The PDK used here is ASAP7 with modified .lib files: the timing, capacitance and power values were changed, while the .lef, .gds and wire RC files are unchanged. All results below are for the modified .lib, and differ from what the original PDK gives.

`src/rtl/mac_pkg.sv`:
```
// Shared definitions for the MAC accumulator slice.
// Ports: none (package only).
// Holds default widths and the accumulator state encoding.
package mac_pkg;

  localparam int DATA_W = 16;  // operand width; 2*DATA_W feeds the 32-bit adder
  localparam int ACC_W  = 32;  // accumulator / adder width
  localparam int CNT_W  = 8;   // term counter width (saturating)

  // IDLE: no partial sum held. ACCUM: partial sum of the current group held.
  typedef enum logic {
    IDLE  = 1'b0,
    ACCUM = 1'b1
  } state_t;

endpackage

```
`src/rtl/kogge_stone_32bit.sv`:
```
// Purpose: 32-bit parallel-prefix (Kogge-Stone) adder, s = a + b + cin.
// Latency: purely combinational. Backpressure: n/a.
// Ports: a, b (32b addends), cin (carry in), s (32b sum), cout (carry out).
module kogge_stone_32bit (
  input  logic [31:0] a,
  input  logic [31:0] b,
  input  logic        cin,
  output logic [31:0] s,
  output logic        cout
);

  logic [31:0] p_bit;
  logic [31:0] g [0:5];
  logic [31:0] p [0:4];

  assign p_bit = a ^ b;
  // cin is folded into bit 0's generate so the prefix tree needs no extra column.
  assign g[0]  = (a & b) | {31'b0, p_bit[0] & cin};
  assign p[0]  = p_bit;

  // Each level doubles the span: shifting in zeros means spans that already
  // reach bit 0 simply keep their final generate.
  for (genvar l = 0; l < 5; l++) begin : g_level
    localparam int D = 1 << l;
    assign g[l+1] = g[l] | (p[l] & (g[l] << D));
    if (l < 4) begin : g_prop
      assign p[l+1] = p[l] & (p[l] << D);
    end
  end

  assign s    = p_bit ^ {g[5][30:0], cin};
  assign cout = g[5][31];

endmodule

```
`src/rtl/mac_accumulator_32bit.sv`:
```
// Purpose: pipelined unsigned multiply-accumulate; one 32-bit sum per 'last'-terminated group.
// Latency: pair presented/accepted in cycle c -> out_valid visible in cycle c+2; 1 pair/clk.
// Backpressure: out_valid & ~out_ready freezes S1, S2 and accumulator; in_ready drops.
// Ports: clk, rst (sync, active-high); a, b, in_last, in_valid / in_ready (operand side);
//        clear (drop partial group); result, ovf, count, out_valid / out_ready (result side).
module mac_accumulator_32bit
  import mac_pkg::*;
#(
  parameter int DATA_W = mac_pkg::DATA_W,
  parameter int CNT_W  = mac_pkg::CNT_W
) (
  input  logic              clk,
  input  logic              rst,
  input  logic [DATA_W-1:0] a,
  input  logic [DATA_W-1:0] b,
  input  logic              in_last,
  input  logic              in_valid,
  output logic              in_ready,
  input  logic              clear,
  output logic [ACC_W-1:0]  result,
  output logic              ovf,
  output logic [CNT_W-1:0]  count,
  output logic              out_valid,
  input  logic              out_ready
);

  logic             adv;
  logic             accept;
  logic             s2_fire;
  logic [ACC_W-1:0] prod;

  // Stage 1: registered product
  logic [ACC_W-1:0] p;
  logic             p_last;
  logic             p_vld;

  // Stage 2: running group state
  logic [ACC_W-1:0] acc;
  logic             ovf_acc;
  logic [CNT_W-1:0] cnt;
  logic [CNT_W-1:0] cnt_inc;
  state_t           state;
  state_t           state_nxt;

  logic [ACC_W-1:0] sum_s;
  logic             sum_cout;

  // The pipeline only moves when the output slot is empty or being drained.
  assign adv      = ~out_valid | out_ready;
  assign in_ready = ~rst & ~clear & adv;
  assign accept   = in_valid & in_ready;
  // clear wins over any S2 update in the same cycle.
  assign s2_fire  = adv & p_vld & ~clear;

  assign prod    = ACC_W'(a) * ACC_W'(b);
  assign cnt_inc = (cnt == {CNT_W{1'b1}}) ? cnt : cnt + 1'b1;

  kogge_stone_32bit u_add (
    .a    (acc),
    .b    (p),
    .cin  (1'b0),
    .s    (sum_s),
    .cout (sum_cout)
  );

  // Stage 1 register
  always_ff @(posedge clk) begin
    if (rst || clear) begin
      p_vld <= 1'b0;
    end else if (adv) begin
      p      <= prod;
      p_last <= in_last;
      p_vld  <= accept;
    end
  end

  // Group state machine
  always_ff @(posedge clk) begin
    if (rst) begin
      state <= IDLE;
    end else begin
      state <= state_nxt;
    end
  end

  always_comb begin
    state_nxt = state;
    if (clear) begin
      state_nxt = IDLE;
    end else if (s2_fire) begin
      state_nxt = p_last ? IDLE : ACCUM;
    end
  end

  // Stage 2: accumulate, or close the group into the output registers
  always_ff @(posedge clk) begin
    if (rst) begin
      acc       <= '0;
      ovf_acc   <= 1'b0;
      cnt       <= '0;
      result    <= '0;
      ovf       <= 1'b0;
      count     <= '0;
      out_valid <= 1'b0;
    end else begin
      if (clear) begin
        acc     <= '0;
        ovf_acc <= 1'b0;
        cnt     <= '0;
      end else if (s2_fire) begin
        if (p_last) begin
          result  <= sum_s;
          ovf     <= ovf_acc | sum_cout;
          count   <= cnt_inc;
          acc     <= '0;
          ovf_acc <= 1'b0;
          cnt     <= '0;
        end else begin
          acc     <= sum_s;
          ovf_acc <= ovf_acc | sum_cout;
          cnt     <= cnt_inc;
        end
      end

      // A result taken this cycle may be replaced by a new one in the same cycle.
      if (s2_fire && p_last) begin
        out_valid <= 1'b1;
      end else if (out_ready) begin
        out_valid <= 1'b0;
      end
    end
  end

endmodule
```
`config.mk`:
```
export PLATFORM = asap7
export DESIGN_NAME = mac_accumulator_32bit
export DESIGN_NICKNAME = d
export VERILOG_FILES = /design/src/rtl/mac_pkg.sv /design/src/rtl/kogge_stone_32bit.sv /design/src/rtl/mac_accumulator_32bit.sv
export SDC_FILE = /design/constraint.sdc
export NUM_CORES = 1
export LEC_CHECK = 0
export ABC_AREA = 1
export BUFFER_PORTS_ARGS = -buffer_cell BUFx2_ASAP7_75t_R
export CAP_MARGIN = 30
export CORE_MARGIN = 3
export CORE_UTILIZATION = 46
export CORNER = TC
export DETAILED_ROUTE_END_ITERATION = 8
export PLACE_DENSITY = 0.67
export SLEW_MARGIN = 20
export SYNTH_ARGS = -nofsm -noshare
export SYNTH_HDL_FRONTEND = slang
export SYNTH_SLANG_ARGS = --single-unit
export TC_NLDM_LIB_FILES = /design/modified/asap7sc7p5t_AO_RVT_TT_nldm_211120.lib /design/modified/asap7sc7p5t_INVBUF_RVT_TT_nldm_220122.lib /design/modified/asap7sc7p5t_OA_RVT_TT_nldm_211120.lib /design/modified/asap7sc7p5t_SIMPLE_RVT_TT_nldm_211120.lib /design/modified/asap7sc7p5t_SEQ_RVT_TT_nldm_220123.lib
export TNS_END_PERCENT = 20
```
`constraint.sdc`:
```
# times in ps, capacitances in fF
create_clock -name clk -period 1079 [get_ports clk]
set_input_delay 215.8 -clock clk [delete_from_list [all_inputs] [get_ports clk]]
set_output_delay 215.8 -clock clk [all_outputs]
set_load 10 [all_outputs]
```
`asap7_excerpts/config.mk`:
```
# Excerpt of asap7/config.mk
# The design's config.mk overrides what is set with ?=.
export DONT_USE_CELLS          = *x1p*_ASAP7* *xp*_ASAP7*
export DONT_USE_CELLS          += SDF* ICG*
export PLACE_DENSITY ?= 0.60
export MIN_ROUTING_LAYER       ?= M2
export MIN_CLK_ROUTING_LAYER   ?= M4
export MAX_ROUTING_LAYER       ?= M7
```
`asap7_excerpts/tech.lef`:
```
# Excerpt of asap7/lef/asap7_tech_1x_201209.lef
LAYER M2
  TYPE ROUTING ;
  DIRECTION HORIZONTAL ;
  WIDTH 0.018 ;
  PITCH 0.045 0.036 ;
END M2
LAYER M3
  TYPE ROUTING ;
  DIRECTION VERTICAL ;
  PITCH 0.036 ;
  WIDTH 0.018 ;
END M3
LAYER M4
  TYPE ROUTING ;
  DIRECTION HORIZONTAL ;
  PITCH 0.048 ;
  WIDTH 0.024 ;
END M4
LAYER M5
  TYPE ROUTING ;
  DIRECTION VERTICAL ;
  PITCH 0.048 ;
  WIDTH 0.024 ;
END M5
LAYER M6
  TYPE ROUTING ;
  DIRECTION HORIZONTAL ;
  PITCH 0.064 ;
  WIDTH 0.032 ;
END M6
LAYER M7
  TYPE ROUTING ;
  DIRECTION VERTICAL ;
  PITCH 0.064 ;
  WIDTH 0.032 ;
  TYPE ROUTING ;
  DIRECTION VERTICAL ;
END M7
# Excerpt of asap7/lef/asap7sc7p5t_28_R_1x_220121a.lef
SITE asap7sc7p5t
  CLASS CORE ;
  SIZE 0.054 BY 0.270 ;
END asap7sc7p5t
```
`asap7_excerpts/setRC.tcl`:
```
# Excerpt of asap7/setRC.tcl
# kohm/um and fF/um, for estimates until the routed wires are extracted.
set_layer_rc -layer M2 -resistance 4.62311E-02 -capacitance 1.84542E-01
set_layer_rc -layer M3 -resistance 3.63251E-02 -capacitance 1.53955E-01
set_layer_rc -layer M4 -resistance 2.03083E-02 -capacitance 1.89434E-01
set_layer_rc -layer M5 -resistance 1.93005E-02 -capacitance 1.71593E-01
set_layer_rc -layer M6 -resistance 1.18619E-02 -capacitance 1.76146E-01
set_layer_rc -layer M7 -resistance 1.25311E-02 -capacitance 1.47030E-01
set_wire_rc -signal -resistance 3.23151E-02 -capacitance 1.73323E-01
set_wire_rc -clock -resistance 5.13971E-02 -capacitance 1.44549E-01
```
`asap7_excerpts/modified/cells.lib`:
```
/* modified .lib: these are not the original PDK's values */
/* Excerpt of the modified library that the flow read. Cells: for some kinds of gate, the type with
   the most instances after synthesis (run 1). Some cells of the worst setup path after layout (run
   1) are included. Delay tables are given for some arcs of that path, cut to the rows and columns
   near its slews and loads. Of an arc's conditions, only those that set its delay on the path are
   kept. The other tables are samples, cut to their first index points. All files have the units and
   conditions of the first. Other cells, attributes and tables are omitted. */
/* /design/modified/asap7sc7p5t_AO_RVT_TT_nldm_211120.lib (modified) */
library (asap7sc7p5t_AO_RVT_TT_nldm_211120) {
  delay_model : table_lookup;
  capacitive_load_unit (1,ff);
  leakage_power_unit : "1pW";
  time_unit : "1ps";
  voltage_unit : "1V";
  input_threshold_pct_fall : 50;
  input_threshold_pct_rise : 50;
  nom_voltage : 0.7;
  output_threshold_pct_fall : 50;
  output_threshold_pct_rise : 50;
  slew_lower_threshold_pct_fall : 10;
  slew_lower_threshold_pct_rise : 10;
  slew_upper_threshold_pct_fall : 90;
  slew_upper_threshold_pct_rise : 90;
  lu_table_template (delay_template_7x7_x1) {
    variable_1 : input_net_transition;
    variable_2 : total_output_net_capacitance;
  }
  cell (AO21x1_ASAP7_75t_R) {
    area : 0.08748;
    leakage_power () {
      value : 88.5731;
    }
    pin (Y) {
      direction : output;
      function : "(A1 * A2) + (B)";
    }
    pin (A1) {
      direction : input;
      capacitance : 0.539344;
    }
    pin (A2) {
      direction : input;
      capacitance : 0.552919;
    }
    pin (B) {
      direction : input;
      capacitance : 0.553615;
    }
  }
  cell (AOI21x1_ASAP7_75t_R) {
    area : 0.11664;
    pin (Y) {
      direction : output;
      function : "(!A1 * !B) + (!A2 * !B)";
      timing () {
        related_pin : "A1";
        timing_sense : negative_unate;
        timing_type : combinational;
        cell_rise (delay_template_7x7_x1) {
          index_1 ("10, 20");
          index_2 ("0.72, 1.44");
          values ( \
            "10.0125, 12.7178", \
            "11.9994, 15.0058" \
          );
        }
      }
    }
    pin (A1) {
      direction : input;
      capacitance : 1.07914;
    }
    pin (A2) {
      direction : input;
      capacitance : 0.93439;
    }
    pin (B) {
      direction : input;
      capacitance : 1.10034;
    }
  }
}
/* /design/modified/asap7sc7p5t_INVBUF_RVT_TT_nldm_220122.lib (modified) */
library (asap7sc7p5t_INVBUF_RVT_TT_nldm_211120) {
  lu_table_template (delay_template_7x7_x1) {
    variable_1 : input_net_transition;
    variable_2 : total_output_net_capacitance;
  }
  cell (BUFx2_ASAP7_75t_R) {
    area : 0.0729;
    leakage_power () {
      value : 132.333;
    }
    pin (Y) {
      direction : output;
      function : "A";
    }
    pin (A) {
      direction : input;
      capacitance : 0.609078;
    }
  }
  cell (BUFx3_ASAP7_75t_R) {
    area : 0.08748;
    pin (Y) {
      direction : output;
      function : "A";
      timing () {
        related_pin : "A";
        timing_sense : positive_unate;
        timing_type : combinational;
        cell_rise (delay_template_7x7_x1) {
          index_1 ("80, 160");
          index_2 ("11.52, 23.04");
          values ( \
            "53.6329, 71.0115", \
            "64.734, 82.0528" \
          );
        }
      }
    }
    pin (A) {
      direction : input;
      capacitance : 0.717733;
    }
  }
  cell (INVx1_ASAP7_75t_R) {
    area : 0.04374;
    leakage_power () {
      value : 54.2283;
    }
    pin (Y) {
      direction : output;
      function : "!A";
      timing () {
        related_pin : "A";
        timing_sense : negative_unate;
        timing_type : combinational;
        cell_rise (delay_template_7x7_x1) {
          index_1 ("5, 10, 20, 40, 80");
          index_2 ("0.72, 1.44, 2.88, 5.76, 11.52");
          values ( \
            "7.39065, 10.5301, 16.6658, 28.8639, 53.1695", \
            "9.30832, 12.429, 18.5248, 30.7497, 55.0424", \
            "12.4047, 16.3374, 22.6461, 34.7295, 58.8947", \
            "16.7882, 22.1475, 30.2126, 42.7592, 66.8889", \
            "22.5597, 30.0919, 41.4525, 58.122, 83.4099" \
          );
        }
      }
    }
    pin (A) {
      direction : input;
      capacitance : 0.477345;
    }
  }
}
/* /design/modified/asap7sc7p5t_OA_RVT_TT_nldm_211120.lib (modified) */
library (asap7sc7p5t_OA_RVT_TT_nldm_211120) {
  lu_table_template (delay_template_7x7_x1) {
    variable_1 : input_net_transition;
    variable_2 : total_output_net_capacitance;
  }
  cell (OA21x2_ASAP7_75t_R) {
    area : 0.10206;
    leakage_power () {
      value : 195.604;
    }
    pin (Y) {
      direction : output;
      function : "(A1 * B) + (A2 * B)";
    }
    pin (A1) {
      direction : input;
      capacitance : 0.454841;
    }
    pin (A2) {
      direction : input;
      capacitance : 0.479611;
    }
    pin (B) {
      direction : input;
      capacitance : 0.469576;
    }
  }
  cell (OAI21x1_ASAP7_75t_R) {
    area : 0.11664;
    pin (Y) {
      direction : output;
      function : "(!A1 * !A2) + (!B)";
      timing () {
        related_pin : "A2";
        timing_sense : negative_unate;
        timing_type : combinational;
        cell_fall (delay_template_7x7_x1) {
          index_1 ("5, 10, 20");
          index_2 ("0.72, 1.44, 2.88");
          values ( \
            "7.77896, 9.82685, 13.8733", \
            "8.96737, 11.0327, 15.1009", \
            "10.8967, 13.2281, 17.4954" \
          );
        }
      }
    }
    pin (A1) {
      direction : input;
      capacitance : 0.912168;
    }
    pin (A2) {
      direction : input;
      capacitance : 0.781048;
    }
    pin (B) {
      direction : input;
      capacitance : 1.02557;
    }
  }
}
/* /design/modified/asap7sc7p5t_SIMPLE_RVT_TT_nldm_211120.lib (modified) */
library (asap7sc7p5t_SIMPLE_RVT_TT_nldm_211120) {
  lu_table_template (delay_template_7x7_x1) {
    variable_1 : input_net_transition;
    variable_2 : total_output_net_capacitance;
  }
  power_lut_template (power_template_7x7_x1) {
    variable_1 : input_transition_time;
    variable_2 : total_output_net_capacitance;
  }
  cell (AND2x2_ASAP7_75t_R) {
    area : 0.08748;
    leakage_power () {
      value : 145.292;
    }
    pin (Y) {
      direction : output;
      function : "(A * B)";
      timing () {
        related_pin : "B";
        timing_sense : positive_unate;
        timing_type : combinational;
        cell_rise (delay_template_7x7_x1) {
          index_1 ("20, 40");
          index_2 ("1.44, 2.88");
          values ( \
            "28.1854, 32.3726", \
            "34.1472, 38.4367" \
          );
        }
      }
    }
    pin (A) {
      direction : input;
      capacitance : 0.526825;
    }
    pin (B) {
      direction : input;
      capacitance : 0.573691;
    }
  }
  cell (FAx1_ASAP7_75t_R) {
    area : 0.20412;
    leakage_power () {
      value : 263.114;
    }
    pin (CON) {
      direction : output;
      function : "(!A * !B) + (!A * !CI) + (!B * !CI)";
      internal_power () {
        related_pin : "CI";
        when : "(!A * B)";
        rise_power (power_template_7x7_x1) {
          index_1 ("5, 10");
          index_2 ("0.72, 1.44");
          values ( \
            "0.275963, 0.277035", \
            "0.274011, 0.274955" \
          );
        }
      }
    }
    pin (SN) {
      direction : output;
      function : "(A * B * !CI) + (A * !B * CI) + (!A * B * CI) + (!A * !B * !CI)";
      timing () {
        related_pin : "CON";
        timing_sense : negative_unate;
        timing_type : combinational_fall;
        when : "(A * B * !CI)";
        cell_fall (delay_template_7x7_x1) {
          index_1 ("40, 80, 160");
          index_2 ("0.72, 1.44");
          values ( \
            "25.0526, 31.7492", \
            "32.6352, 41.8512", \
            "42.2096, 54.7449" \
          );
        }
      }
    }
    pin (A) {
      direction : input;
      capacitance : 1.69907;
    }
    pin (B) {
      direction : input;
      capacitance : 1.85694;
    }
    pin (CI) {
      direction : input;
      capacitance : 1.38985;
    }
  }
  cell (NAND2x1_ASAP7_75t_R) {
    area : 0.08748;
    leakage_power () {
      value : 87.5861;
    }
    pin (Y) {
      direction : output;
      function : "(!A) + (!B)";
      timing () {
        related_pin : "A";
        timing_sense : negative_unate;
        timing_type : combinational;
        cell_fall (delay_template_7x7_x1) {
          index_1 ("20, 40");
          index_2 ("0.72, 1.44");
          values ( \
            "12.1258, 14.9806", \
            "15.0735, 18.5924" \
          );
        }
      }
    }
    pin (A) {
      direction : input;
      capacitance : 0.792146;
    }
    pin (B) {
      direction : input;
      capacitance : 0.792265;
    }
  }
  cell (NOR2x1_ASAP7_75t_R) {
    area : 0.08748;
    leakage_power () {
      value : 67.2915;
    }
    pin (Y) {
      direction : output;
      function : "(!A * !B)";
      timing () {
        related_pin : "A";
        timing_sense : negative_unate;
        timing_type : combinational;
        cell_fall (delay_template_7x7_x1) {
          index_1 ("10, 20");
          index_2 ("0.72, 1.44");
          values ( \
            "9.43146, 11.6544", \
            "12.2949, 14.7841" \
          );
        }
      }
      internal_power () {
        related_pin : "B";
        rise_power (power_template_7x7_x1) {
          index_1 ("5, 10, 20");
          index_2 ("0.72, 1.44, 2.88");
          values ( \
            "0.246327, 0.251155, 0.254624", \
            "0.238518, 0.245946, 0.248007", \
            "0.233156, 0.237114, 0.241512" \
          );
        }
      }
    }
    pin (A) {
      direction : input;
      capacitance : 1.1015;
    }
    pin (B) {
      direction : input;
      capacitance : 1.1189;
    }
  }
  cell (OR3x1_ASAP7_75t_R) {
    area : 0.08748;
    leakage_power () {
      value : 141.265;
    }
    pin (Y) {
      direction : output;
      function : "(A) + (B) + (C)";
      timing () {
        related_pin : "C";
        timing_sense : positive_unate;
        timing_type : combinational;
        cell_fall (delay_template_7x7_x1) {
          index_1 ("5, 10, 20, 40");
          index_2 ("0.72, 1.44");
          values ( \
            "26.8422, 30.2743", \
            "27.911, 31.364", \
            "29.916, 33.3641", \
            "33.4564, 36.9385" \
          );
        }
      }
    }
    pin (A) {
      direction : input;
      capacitance : 0.467292;
    }
    pin (B) {
      direction : input;
      capacitance : 0.436919;
    }
    pin (C) {
      direction : input;
      capacitance : 0.437145;
    }
  }
  cell (XOR2x2_ASAP7_75t_R) {
    area : 0.16038;
    leakage_power () {
      value : 270.403;
    }
    pin (Y) {
      direction : output;
      function : "(A * !B) + (!A * B)";
      timing () {
        related_pin : "A";
        timing_sense : positive_unate;
        timing_type : combinational;
        when : "!B";
        cell_rise (delay_template_7x7_x1) {
          index_1 ("5, 10, 20");
          index_2 ("1.44, 2.88");
          values ( \
            "22.1734, 25.9339", \
            "23.3346, 27.0925", \
            "25.4876, 29.2281" \
          );
        }
      }
    }
    pin (A) {
      direction : input;
      capacitance : 0.73667;
    }
    pin (B) {
      direction : input;
      capacitance : 0.777625;
    }
  }
}
/* /design/modified/asap7sc7p5t_SEQ_RVT_TT_nldm_220123.lib (modified) */
library (asap7sc7p5t_SEQ_RVT_TT_nldm_220123) {
  lu_table_template (delay_template_7x7) {
    variable_1 : input_net_transition;
    variable_2 : total_output_net_capacitance;
  }
  power_lut_template (passive_power_template_7x1) {
    variable_1 : input_transition_time;
  }
  cell (DFFHQNx1_ASAP7_75t_R) {
    area : 0.2916;
    leakage_power () {
      value : 259.603;
    }
    pin (QN) {
      direction : output;
      function : "IQN";
      timing () {
        related_pin : "CLK";
        timing_sense : non_unate;
        timing_type : rising_edge;
        cell_rise (delay_template_7x7) {
          index_1 ("5, 10");
          index_2 ("0.72, 1.44, 2.88");
          values ( \
            "40.3216, 44.5123, 51.3376", \
            "41.8057, 46.0011, 52.8279" \
          );
        }
      }
    }
    pin (CLK) {
      direction : input;
      capacitance : 0.356052;
      internal_power () {
        when : "(!D * !QN)";
        fall_power (passive_power_template_7x1) {
          index_1 ("5, 10");
          values ( \
            "0.619744, 0.616037" \
          );
        }
      }
    }
    pin (D) {
      direction : input;
      capacitance : 0.419117;
    }
    ff (IQN,IQNN) {
      clocked_on : "CLK";
      next_state : "!D";
    }
  }
}
```
(results with the modified .lib)
; ---- After elaboration in Yosys (flattened, before gate mapping)
; Cells that the tools add are included.
[word_totals]
ff_bits = 117
latch_bits = 0
mem_bits_rw = 0
mem_bits_ro = 0
in_bits = 38
out_inout_bits = 43
n_memories = 0
[op_classes]
addsub = 1
mul = 1
div = 0
order_cmp = 0
eq_ne = 1
shifts = 0
mux = 6
bitwise_logic = 28
reduce_logical = 6
[ops]
columns = op, count
row1 = AND 32 bit, 10
row2 = OR 32 bit, 5
row3 = XOR 32 bit, 2
row4 = multiplier 16 x 16 -> 32 bit, 1
row5 = 2-to-1 mux 32 bit, 1
row6 = 2-to-1 mux 8 bit, 2
row7 = "adder 8 x 1 -> 8 bit, second input constant", 1
row8 = "equality test 8 bit, second input constant", 1
row9 = AND 1 bit, 5
row10 = NOT 1 bit, 4
row11 = 2-to-1 mux 1 bit, 3
row12 = AND reduction 3 bit, 1
row13 = OR 1 bit, 2
row14 = AND reduction 2 bit, 1
row15 = nonzero test 2 bit, 1
row16 = OR reduction 2 bit, 1
row17 = logical AND 1 bit, 1
row18 = logical OR 1 bit, 1

; ---- Depth between registers and ports, before layout
; Gate-level depths: netlist (run 1).
[logic_depth]
ltp_word = 13
ltp_mapped = 30

; ---- Hierarchy
; Synthesis (run 1) repeated with hierarchy kept, for this count alone.
[hier_totals]
hier_cells = 2214
hier_area_um2 = 236.940
[modules_own_cells]
columns = module, n_inst, cells_per_inst, area_each_um2, seq_area_each_um2
row1 = mac_accumulator_32bit, 1, 1813, 195.372, 34.117
row2 = kogge_stone_32bit, 1, 401, 41.568, 0.000

; ---- Worst setup path before layout (run 1)
; OpenSTA, ideal clock, no wires.
[synth_timing]
path_kind = input port to flip-flop
from = input port b[3]
to = register p[30]
setup_ps = 18.4
arrival_ps = 1090.2
setup_slack_ps = -29.6
stages = 29
n_path_buf = 1
cell_sequence = INVx1 > BUFx2 > NOR2x1 > FAx1 > INVx1 > FAx1 > INVx1 > FAx1 > INVx1 > FAx1 > INVx1 > FAx1 > INVx1 > FAx1 > NOR2x1 > INVx1 > AND2x2 > INVx1 > NOR2x1 > NAND2x1 > OR3x1 > NAND2x1 > AND2x2 > OAI21x1 > NOR2x1 > INVx2 > AOI21x1 > NOR2x1 > OAI21x1
[synth_between]
elab_chain_len = 1
[synth_rtl]
columns = item, line_no
row1 = "start, declared", mac_accumulator_32bit.sv:15  ; input logic [DATA_W-1:0] b,
row2 = multiplier 16 x 16 -> 32 bit, mac_accumulator_32bit.sv:55  ; assign prod = ACC_W'(a) * ACC_W'(b);
row3 = "end signal, assigned", mac_accumulator_32bit.sv:71  ; p <= prod;
row4 = "end, declared", mac_accumulator_32bit.sv:33  ; logic [ACC_W-1:0] p;
; Every way passes these cells.
; A chain may end at the register's enable or synchronous reset.

; ---- Worst setup path in the final report (run 1)
[layout_timing]
from = input port a[2]
to = register p[30]
[layout_between]
elab_chain_len = 1
[layout_rtl]
columns = item, line_no
row1 = "start, declared", mac_accumulator_32bit.sv:14  ; input logic [DATA_W-1:0] a,
row2 = multiplier 16 x 16 -> 32 bit, mac_accumulator_32bit.sv:55
; Every way passes these cells.

; ---- Use of the excerpt's cells after synthesis (run 1)
[synth_cell_usage]
columns = lib_cell, count, area_um2
row1 = INVx1, 519, 22.701
row2 = NOR2x1, 418, 36.567
row3 = FAx1, 194, 39.599
row4 = XOR2x2, 133, 21.331
row5 = DFFHQNx1, 117, 34.117
row6 = AO21x1, 114, 9.973
row7 = AND2x2, 84, 7.348
row8 = OA21x2, 78, 7.961
row9 = BUFx2, 70, 5.103
row10 = NAND2x1, 62, 5.424
row11 = AOI21x1, 57, 6.648
row12 = OAI21x1, 31, 3.616
row13 = OR3x1, 6, 0.525
row14 = types not in the excerpt (20), 118, 15.440
row15 = all cells, 2001, 216.353

; ---- Worst setup path after layout (run 1), arc by arc
; With extracted wires. A load is pins plus wire; the timer also models wire resistance, so a delay can differ from the table's value at that load.
[layout_launch]
path_kind = input port to flip-flop
input_arrival_ps = 215.8
[layout_arcs]
columns = lib_cell, pins, edges, wire_delay_in_ps, input_transition_ps, fanout, load_cap_fF, arc_delay_ps
row1 = BUFx2, A to Y, fall to fall, 0.2, 0.5, 1, 0.57, 17.1
row2 = INVx1, A to Y, fall to rise, 0.0, 7.6, 6, 8.19, 38.5
row3 = BUFx3, A to Y, rise to rise, 1.0, 84.5, 11, 13.16, 56.1
row4 = NOR2x1, B to Y, rise to fall, 0.7, 51.6, 3, 4.44, 31.2
row5 = FAx1, B to CON, fall to rise, 0.3, 38.1, 1, 0.64, 41.3
row6 = INVx1, A to Y, rise to fall, 0.0, 50.6, 1, 1.66, 21.9
row7 = FAx1, CI to CON, fall to rise, 0.2, 24.9, 1, 0.68, 33.3
row8 = INVx1, A to Y, rise to fall, 0.1, 49.1, 1, 2.10, 24.0
row9 = FAx1, B to CON, fall to rise, 0.2, 27.9, 1, 0.94, 40.3
row10 = FAx1, CON to SN, rise to fall, 0.0, 52.8, 1, 0.69, 27.2
row11 = INVx1, A to Y, fall to rise, 0.1, 36.1, 1, 1.89, 23.4
row12 = FAx1, B to SN, rise to fall, 0.1, 27.8, 1, 1.01, 67.1
row13 = (+8 left out), n/a, n/a, n/a, n/a, n/a, n/a, n/a
row14 = NOR2x1, B to Y, fall to rise, 0.1, 12.4, 3, 1.90, 13.7
row15 = AND2x2, A to Y, rise to rise, 0.1, 21.6, 3, 2.81, 31.4
row16 = NAND2x1, A to Y, rise to fall, 0.3, 20.9, 1, 0.60, 11.8
row17 = OR3x1, C to Y, fall to fall, 0.1, 12.8, 1, 0.92, 29.4
row18 = NAND2x1, B to Y, fall to rise, 0.1, 12.7, 4, 3.04, 23.4
row19 = AND2x2, B to Y, rise to rise, 0.5, 38.5, 1, 0.85, 31.9
row20 = OAI21x1, A2 to Y, rise to fall, 0.1, 11.7, 2, 2.22, 13.5
row21 = NOR2x1, A to Y, fall to rise, 0.2, 19.3, 2, 2.68, 19.1
row22 = INVx2, A to Y, rise to fall, 0.1, 26.2, 1, 1.12, 10.4
row23 = AOI21x1, A1 to Y, fall to rise, 0.0, 10.6, 1, 1.12, 11.6
row24 = NOR2x1, A to Y, rise to fall, 0.1, 15.6, 1, 0.84, 11.4
row25 = OAI21x1, A2 to Y, fall to rise, 0.0, 11.2, 1, 0.47, 10.8
[layout_capture]
arrival_ps = 1103.1
t_required_ps = 1156.0
setup_slack_ps = 52.9

(results with the modified .lib)
==> results of run 1 <==
[critical path: cells and delay by family]
kind | cells | cell delay, ps
compound gates | 3 | 36
fa+ha+maj | 6 | 346
buf+inv | 10 | 273
simple gates | 10 | 227
[area by class of cell]
| cell class | instances | area share [%] |
|---|---|---|
| timing repair buffer | 242 | 8.645 |
| inverter | 528 | 9.577 |
| multi-input combinational | 1285 | 62.93 |
| sequential | 117 | 13.97 |
| clock buffer | 25 | 2.770 |
| tap | 158 | 1.887 |
| clock inverter | 7 | 0.2209 |
[per-layer routing]
| metal | vias to the layer above | GRT usage (%) | routed length, µm |
|---|---|---|---|
| M1 | 5834 | - | - |
| M2 | 8330 | 15.98 | 1654 |
| M3 | 648 | 14.32 | 2139 |
| M4 | 59 | 1.414 | 360 |
| M5 | 0 | 0.9728 | 67 |
| M6 | 0 | 0 | 0 |
| M7 | - | 0 | 0 |
[placed cells by master, fill, tap and decap left out, types with 7 or more instances in the layout]
| cell | n |
|---|---|
| DFFHQNx1 | 117 |
| INVx1 | 516 |
| OA21x2 | 78 |
| INVx2 | 11 |
| AOI21x1 | 57 |
| OAI22x1 | 13 |
| AND3x1 | 15 |
| NAND2x1 | 62 |
| AND2x2 | 84 |
| XOR2x2 | 133 |
| INVx4 | 7 |
| OAI21x1 | 31 |
| BUFx3 | 144 |
| BUFx16f | 17 |
| FAx1 | 194 |
| AO21x1 | 114 |
| AO22x1 | 17 |
| BUFx6f | 19 |
| BUFx2 | 80 |
| NOR2x1 | 418 |
| XNOR2x2 | 15 |
[power by group through the flow]
stage                     Sequential [mW]  Combinational, mW  Clock [mW]
after floorplan                     0.202               1.57           0
after global placement              0.205               1.91           0
after detailed placement            0.205               1.92           0
after CTS                           0.201               1.92       0.230
after global routing                0.202               2.01       0.236
final                               0.201               1.92       0.230
[worst paths after layout]
kind / end / from / slack (ps)
max reg2reg: acc[27]$_SDFFE_PP0P_ / p[0]$_DFFE_PP_ / 402
min: p[0]$_DFFE_PP_ / p[0]$_DFFE_PP_ / 50
min reg2reg: p[0]$_DFFE_PP_ / p[0]$_DFFE_PP_ / 50
max: p[30]$_DFFE_PP_ / a[2] / 53
[flip-flops by register name (all words and copies together), names as in the netlist]
register	count
p_vld	1
acc	32
p	32
out_valid	1
ovf_acc	1
ovf	1
result	32
count	8
cnt	8
p_last	1
[repair_timing]
| action | 4_1_cts | 5_1_grt |
|---|---|---|
| setup buffers | 0 | 3 |
| gates resized for setup | 0 | 3 |
| endpoints found under the hold margin | 0 | 0 |
| endpoints found under the setup margin | 0 | 3 |
[metrics by stage]
stage | utilization, % | setup WS, ps | cells | TNS [ps] | instance area (µm²)
floorplan | - | 0.7609 | 2001 | 0 | 216.7
global placement | 51.22 | -47.05 | 2327 | -248.3 | 236.6
detailed placement | 51.22 | -55.65 | 2327 | -368.9 | 236.6
CTS | 52.80 | 29.66 | 2359 | 0 | 243.9
global route | 52.87 | 2.565 | 2362 | 0 | 244.2
finish | 52.87 | 52.90 | 2362 | 0 | 244.2
[kinds of logic after synthesis]
group           share of synthesized area, %
fa+ha+maj                              18.30
xor+xnor                               11.38
simple gates                           24.86
flops                                  15.77
buf+inv                                13.20
compound gates                         16.49
==> metrics, run 1 <==
IO Port Bufs 80; WL/cell between 1.5 and 2 µm; synthesized area 216.4 µm²; via/cell ratio around 6.3; H-tree depth reported by CTS 4; Leakage 196.9 nW; Peak supply drop around 0.0053 V; post-synthesis sequential area ratio between 10% and 20%; clock slew at reported path FFs ~14 ps; Initial Utilization between 40% and 50%; Startpoint Class primary input; max_cap viols 0; die extent in x around 28 µm; DR DRC count 0; sequential group share of total power roughly 8.6%; Data arrival, critical path roughly 1100 ps; most frequent cell after synthesis INVx1; Post-DRT Antenna Nets 0; Die Ht around 28 µm; Yosys Warn Count 1; drt first-iter violations 251; routed vias 14870; share of cells above drive strength 1 between 20% and 30%; Combinational Power Share between 80% and 90%; max-slew violations 0; filler instances 2440; Total Wirelength 4.221 mm; Post-Route Skew between 15 and 20 ps; row cnt 79; largest net degree at the start of global routing between 40 and 50; synth cell count leaders 519 x INVx1, 418 x NOR2x1, 194 x FAx1; Crit Path Class in -> reg; Design Power between 2 and 2.5 mW; Final Hold Vio Count 0; fin crit period between 1000 and 1500 ps; Avg Inst Size Synth ~0.11 µm²; switching share of power between 30% and 40%; final hold slack just over 50 ps; RSZ-0062 raised after global routing no; Post-Synthesis Cells 2001; Worst Hold Depth 1; area of the multi-input gates approximately 150 µm²; post-synth cell types 33; cts bufs inserted 17; Crit path required time approximately 1200 ps; worst slew pin tran roughly 160 ps; TritonCTS clock tree built; crit share post-route between 90% and 100%; Area growth syn-to-layout 12.87%; Tot GR Track Use about 6.8%; Area contributors post-synth FAx1 18%, NOR2x1 17%, DFFHQNx1 16%; Pre-antenna DRT Iters 4; CP max FO 11; clk buf depth 2; sw power 0.8460 mW; global-route wire length before repair around 7 mm; worst-skew pair later-pin latency 99 ps; GP Congestion 0.5763; Post-synth top flop DFFHQNx1; final net count between 2000 and 2500; Internal Dissipation 1.501 mW; CORE AREA 461.9 µm²; pwr/cell area between 9000 and 10000 nW/µm²; Sequential Area approximately 34 µm²; critical path capture point type flip-flop; normalized max-slew margin approximately half; # setup viols final 0; Largest stage delay, worst path 80 ps; Synth area leader FAx1; Slowest-stage cell, CP FAx1; syn_nets 2233; Clock Power Share slightly below 10%; fmax around 1 GHz; vias in the first global route 14480; clk sink count around 120; flops & latches, synth approximately 120; gr ovfl total 0; Die Area 766.6 µm²; top cell type's share of synthesized area a little under a fifth; ant diodes 0; # IOs slightly above 80; r2r worst-path depth 25; status complete, no violations; dpl hpwl between 3 and 4 mm; Post-CTS Hold Fix Bufs 0; Worst Hold Class reg -> reg; CTS root buffer BUFx8; ys async rst share 0%
No activity file was read; power rests on OpenSTA's default activity.
==> run 2, diff against run 1 <==
BUFFER_PORTS_ARGS = not set   (was -buffer_cell BUFx2_ASAP7_75t_R)
CORE_UTILIZATION = 31   (was 46)
DONT_BUFFER_PORTS = 1   (was not set)
PLACE_DENSITY = not set   (was 0.67)
(results with the modified .lib)
==> run 2 against run 1 <==
Effect of this change: critical endpoint unchanged; first-iteration DRC count grew 23%; sequential share of layout area up 0.64 points; register-to-register slack worse by 12 ps; count of clock-buffer cells in the layout grew 2; wire length grew 8.3%; setup slack improved by 13 ps; sequential cell count unchanged; cell count fell by 3.3%; non-clock buffer count down 160; die area rose by 37%; highest routed layer unchanged.
==> metrics, run 2 (synthesized netlist as in run 1, its figures left out) <==
status complete, no violations; fmax 0.9872 GHz (+1.3%); clk buf depth 2 (unchanged); Crit Path Class in -> reg; CTS root buffer BUFx8; H-tree depth reported by CTS 4 (unchanged); Post-CTS Hold Fix Bufs 0 (unchanged); switching share of power 37.46% (+1.4 points); max-slew violations 0 (unchanged); Total Wirelength 4.572 mm (+8.3%); clock slew at reported path FFs 13 ps (about the same); Worst path most repeated cell INVx1; drt first-iter violations 308 (+23%); CORE AREA 683.0 µm² (+48%); worst-skew pair later-pin latency 94 ps (-5 ps); most common cell after layout, fill and taps aside INVx1; design area 233.5 µm² (-4.4%); Worst Hold Class reg -> reg; Leakage 179.9 nW (-8.6%); via/cell ratio 6.267 (-0.45%); # IOs 81 (unchanged); crit share post-route 93.88% (-1.2 points); Slowest-stage cell, CP FAx1; global-route wire length before repair 7.340 mm (+4.4%); Peak supply drop 0.005736 V (+8.9%); TritonCTS clock tree built; row cnt 96 (+22%); Area growth syn-to-layout 7.925%; sw power 0.8374 mW (-1.0%); largest net degree at the start of global routing 49 (+11%); most frequent cells in the layout 521 x INVx1, 418 x NOR2x1, 194 x FAx1; Internal Dissipation 1.398 mW (-6.8%); Pre-antenna DRT Iters 4 (unchanged); utilization after layout 34.19% (-19 points); Combinational Power Share 81.0% (-0.6 points); RSZ-0062 raised after global routing no; DR DRC count 0 (unchanged); Post-Route Skew 7.158 ps (-9.403 ps); Data arrival, critical path 1085 ps (-18 ps); # setup viols final 0 (unchanged); normalized max-slew margin 44.54% (-4.2 points); clk sink count 117 (unchanged); die extent in x 32.42 µm (+17%); worst slew pin tran 177.5 ps (+13.45 ps); ant diodes 0 (unchanged); setup TNS 0 ps (unchanged); Crit path required time 1151 ps (-5 ps); GP Congestion 0.5608 (-2.7%); share of cells above drive strength 1 21.87% (-5.9 points); Die Area 1051 µm² (+37%); cts repair resizes 0 (unchanged); cts bufs inserted 17 (unchanged); dpl hpwl 3.986 mm (+5.7%); final net count 2263 (-6.6%); Startpoint Class primary input; pwr/cell area 9575 nW/µm² (-0.38%); Tot GR Track Use 5.352% (-1.4 points); postcts setup bufs 0 (unchanged); Design Power 2.236 mW (-4.7%); IO Port Bufs 0 (-100%); routed vias 14320 (-3.7%); critical path capture point type flip-flop; Largest stage delay, worst path 95 ps (+15 ps); vias in the first global route 14120 (-2.5%); WL/cell 2.001 µm (+12%); Post-DRT Antenna Nets 0 (unchanged); Final Hold Vio Count 0 (unchanged); gr ovfl total 0 (unchanged); final hold slack 51.77 ps (+1.427 ps); sequential group share of total power 9.1% (+0.5 points); CP bufs+invs 9 (-1); Regs by FF count acc x32, p x32, result x32; max_cap viols 0 (unchanged); Area after DPL 226.5 µm² (-4.3%); Top Family by Delay on Critical Path adder cells; Clock Power Share 9.9% (about the same); Die Ht 32.42 µm (+17%); CP max FO 15 (+4); fin crit period 1013 ps (-13.15 ps); Initial Utilization 31.67% (-15 points)
[run 2: cell count changes in the layout (fill, tap and decap cells not counted)]
cell	previous run	this run
BUFx6f	19	20
BUFx16f	17	16
BUFx3	144	66
INVx1	516	521
INVx2	11	7
BUFx2	80	0
INVx5	1	0
INVx4	7	5
[run 2: stage by stage]
stage	setup WS, ps	std cells
3_5_place_dp	-30.12	2253
6_report	66.06	2285
3_3_place_gp	-20.19	2253
5_1_grt	13.53	2285
4_1_cts	61.30	2285
2_1_floorplan	0.7609	2001
[run 2: layer usage]
metal	share of wire (%)	global-route usage [%]	wire (µm)	vias up
M4	8.4	1.341	386	66
M3	49	10.80	2218	634
M1	-	-	-	5514
M5	2.7	1.048	122	0
M6	0	0	0	0
M2	40	12.67	1844	8107
M7	0	0	0	-
[run 2: path summary, 6_finish.rpt]
path / slack, ps / endpoint / depth (start not counted) / start
max reg2reg: 389 / acc[27]$_SDFFE_PP0P_ / 25 / p[0]$_DFFE_PP_
min reg2reg: 52 / p[0]$_DFFE_PP_ / 1 / p[0]$_DFFE_PP_
max: 66 / p[30]$_DFFE_PP_ / 27 / b[2]
min: 52 / p[0]$_DFFE_PP_ / 1 / p[0]$_DFFE_PP_
[run 2: layout make-up]
class                      instances  area (µm²)
tap                              241       7.028
timing repair buffer              82       8.340
fill                            3187       449.5
sequential                       117       34.12
clock inverter                     5      0.3062
multi-input combinational       1285       153.7
clock buffer                      27       6.707
inverter                         528       23.33
[run 2: worst reg2reg max path, delay by kind of cell, from the launching register on]
kind,cells,stage delay (ps)
buf+inv,4,84
xor+xnor,1,38
fa+ha+maj,4,145
simple gates,7,142
compound gates,9,210
flops,1,56
[run 2: power by group through the flow]
stage	Clock [mW]	Sequential, mW	Combinational (mW)
2_1_floorplan	0	0.202	1.57
5_1_grt	0.228	0.204	1.90
3_3_place_gp	0	0.206	1.81
3_5_place_dp	0	0.206	1.82
6_report	0.221	0.202	1.81
4_1_cts	0.223	0.202	1.83
==> run 3, diff against run 2 <==
CTS_BUF_LIST = BUFx4_ASAP7_75t_R BUFx8_ASAP7_75t_R   (was not set)
(results with the modified .lib)
==> run 3 against run 2 <==
Effect of this change: sequential power barely moved; combinational power about the same; register-to-register slack improved by 2 ps.
==> metrics, run 3 (synthesized netlist as in run 1, its figures left out) <==
TritonCTS clock tree built; Slowest-stage cell, CP FAx1; WL/cell 1.993 µm (-0.42%); Total Wirelength 4.553 mm (-0.42%); Tot GR Track Use 5.332% (-0.020 points); crit share post-route 95.27% (+1.4 points); Die Ht 32.42 µm (unchanged); normalized max-slew margin 42.96% (-1.6 points); IO Port Bufs 0 (unchanged); routed vias 14360 (+0.28%); Post-DRT Antenna Nets 0 (unchanged); Pre-antenna DRT Iters 4 (unchanged); Crit Path Class in -> reg; fmax 0.9728 GHz (-1.5%); postcts setup bufs 0 (unchanged); setup TNS 0 ps (unchanged); CP bufs+invs 9 (unchanged); Initial Utilization 31.67% (unchanged); # setup viols final 0 (unchanged); row cnt 96 (unchanged); Worst Setup SP b[2]; max_cap viols 0 (unchanged); Crit path required time 1136 ps (-14 ps); clock slew at reported path FFs 16 ps (+3 ps); clk sink count 117 (unchanged); max-slew violations 0 (unchanged); drt first-iter violations 306 (-0.65%); Regs by FF count acc x32, p x32, result x32; worst-skew pair later-pin latency 73 ps (-21 ps); Startpoint Class primary input; fin crit period 1028 ps (+14.97 ps); final net count 2263 (unchanged); CORE AREA 683.0 µm² (unchanged); Largest stage delay, worst path 95 ps (about the same); largest net degree at the start of global routing 49 (unchanged); Post-CTS Hold Fix Bufs 0 (unchanged); share of cells above drive strength 1 21.87% (unchanged); CP max FO 15 (unchanged); final hold slack 52.16 ps (+0.3897 ps); clk buf depth 2 (unchanged); Worst Hold Class reg -> reg; most common cell after layout, fill and taps aside INVx1; dpl hpwl 3.986 mm (unchanged); Final Hold Vio Count 0 (unchanged); cts repair resizes 0 (unchanged); vias in the first global route 14110 (-0.099%); die extent in x 32.42 µm (unchanged); Non-Filler Instances 2285 (unchanged); Peak supply drop 0.005726 V (-0.17%); Data arrival, critical path 1085 ps (about the same); placed cells 2253 (unchanged); pwr/cell area 9289 nW/µm² (-3.0%); DR DRC count 0 (unchanged); Leakage 175.1 nW (-2.7%); status complete, no violations; most frequent cells in the layout 521 x INVx1, 418 x NOR2x1, 194 x FAx1; startpoint of the worst hold path p[0]$_DFFE_PP_; Die Area 1051 µm² (unchanged); worst slew pin tran 182.5 ps (+5.050 ps); via/cell ratio 6.285 (+0.28%); global-route wire length before repair 7.322 mm (-0.25%); cts bufs inserted 17 (unchanged); r2r startpoint p[0]$_DFFE_PP_; critical path capture point type flip-flop; dpl ws -30.12 ps (unchanged); Top Family by Delay on Critical Path adder cells; GP Congestion 0.5608 (unchanged); Post-Route Skew 4.583 ps (-2.575 ps); Area growth syn-to-layout 6.698%; RSZ-0062 raised after global routing no; gr ovfl total 0 (unchanged); H-tree depth reported by CTS 4 (unchanged); utilization after layout 33.80% (-0.39 points); post-layout worst setup margin 51.09 ps (-14.97 ps); CTS root buffer BUFx8; ant diodes 0 (unchanged); # IOs 81 (unchanged); Worst path most repeated cell INVx1
-- run 3: metal layers --
metal	track usage [%]	routed length [µm]	part of all wire, %
M2	12.60	1831	40
M3	10.78	2206	48
M4	1.242	393	8.6
M5	1.127	121	2.7
M6	0	0	0
M7	0	0	0
-- run 3: where the power goes --
group / switching, mW / internal [mW]
sequential: 0.0210 / 0.181
combinational: 0.760 / 1.05
clock: 0.0434 / 0.0871
total: 0.824 / 1.32
-- run 3: worst paths after layout --
path	slack (ps)	cells past startpoint	end
setup / recovery	51	27	p[30]$_DFFE_PP_
hold reg to reg	52	1	p[0]$_DFFE_PP_
hold / removal	52	1	p[0]$_DFFE_PP_
setup reg to reg	391	25	acc[27]$_SDFFE_PP0P_
-- run 3: area by class of cell --
type	count	area, µm²
clock inverters	9	0.5978
fillers	3207	452.2
flip-flops and latches	117	34.12
inverters	528	23.33
repair buffers	82	8.369
well taps	241	7.028
clock buffers	23	3.732
multi-input cells	1285	153.7
-- run 3: stage by stage --
stage / area (µm²) / power [mW]
3_3_place_gp: 226.5 / 2.017
3_5_place_dp: 226.5 / 2.031
2_1_floorplan: 216.7 / 1.772
4_1_cts: 230.8 / 2.159
6_report: 230.8 / 2.144
5_1_grt: 230.8 / 2.238
-- run 3: worst reg2reg max path: stages (launching register included) --
cell and delay [ps]:
DFFHQNx1 57, NOR2x1 13, INVx1 16, OA21x2 24, OAI22x1 15, OA21x2 21, OA22x2 26, FAx1 44
INVx1 22, OA21x2 27, OA22x2 25, FAx1 27, INVx1 20, FAx1 30, INVx1 26, FAx1 43
OR3x1 26, NAND2x1 13, AO21x1 29, NAND3x1 24, OAI21x1 21, NAND3x1 26, NAND2x1 16, XOR2x2 38
AND2x2 25, OA21x2 21
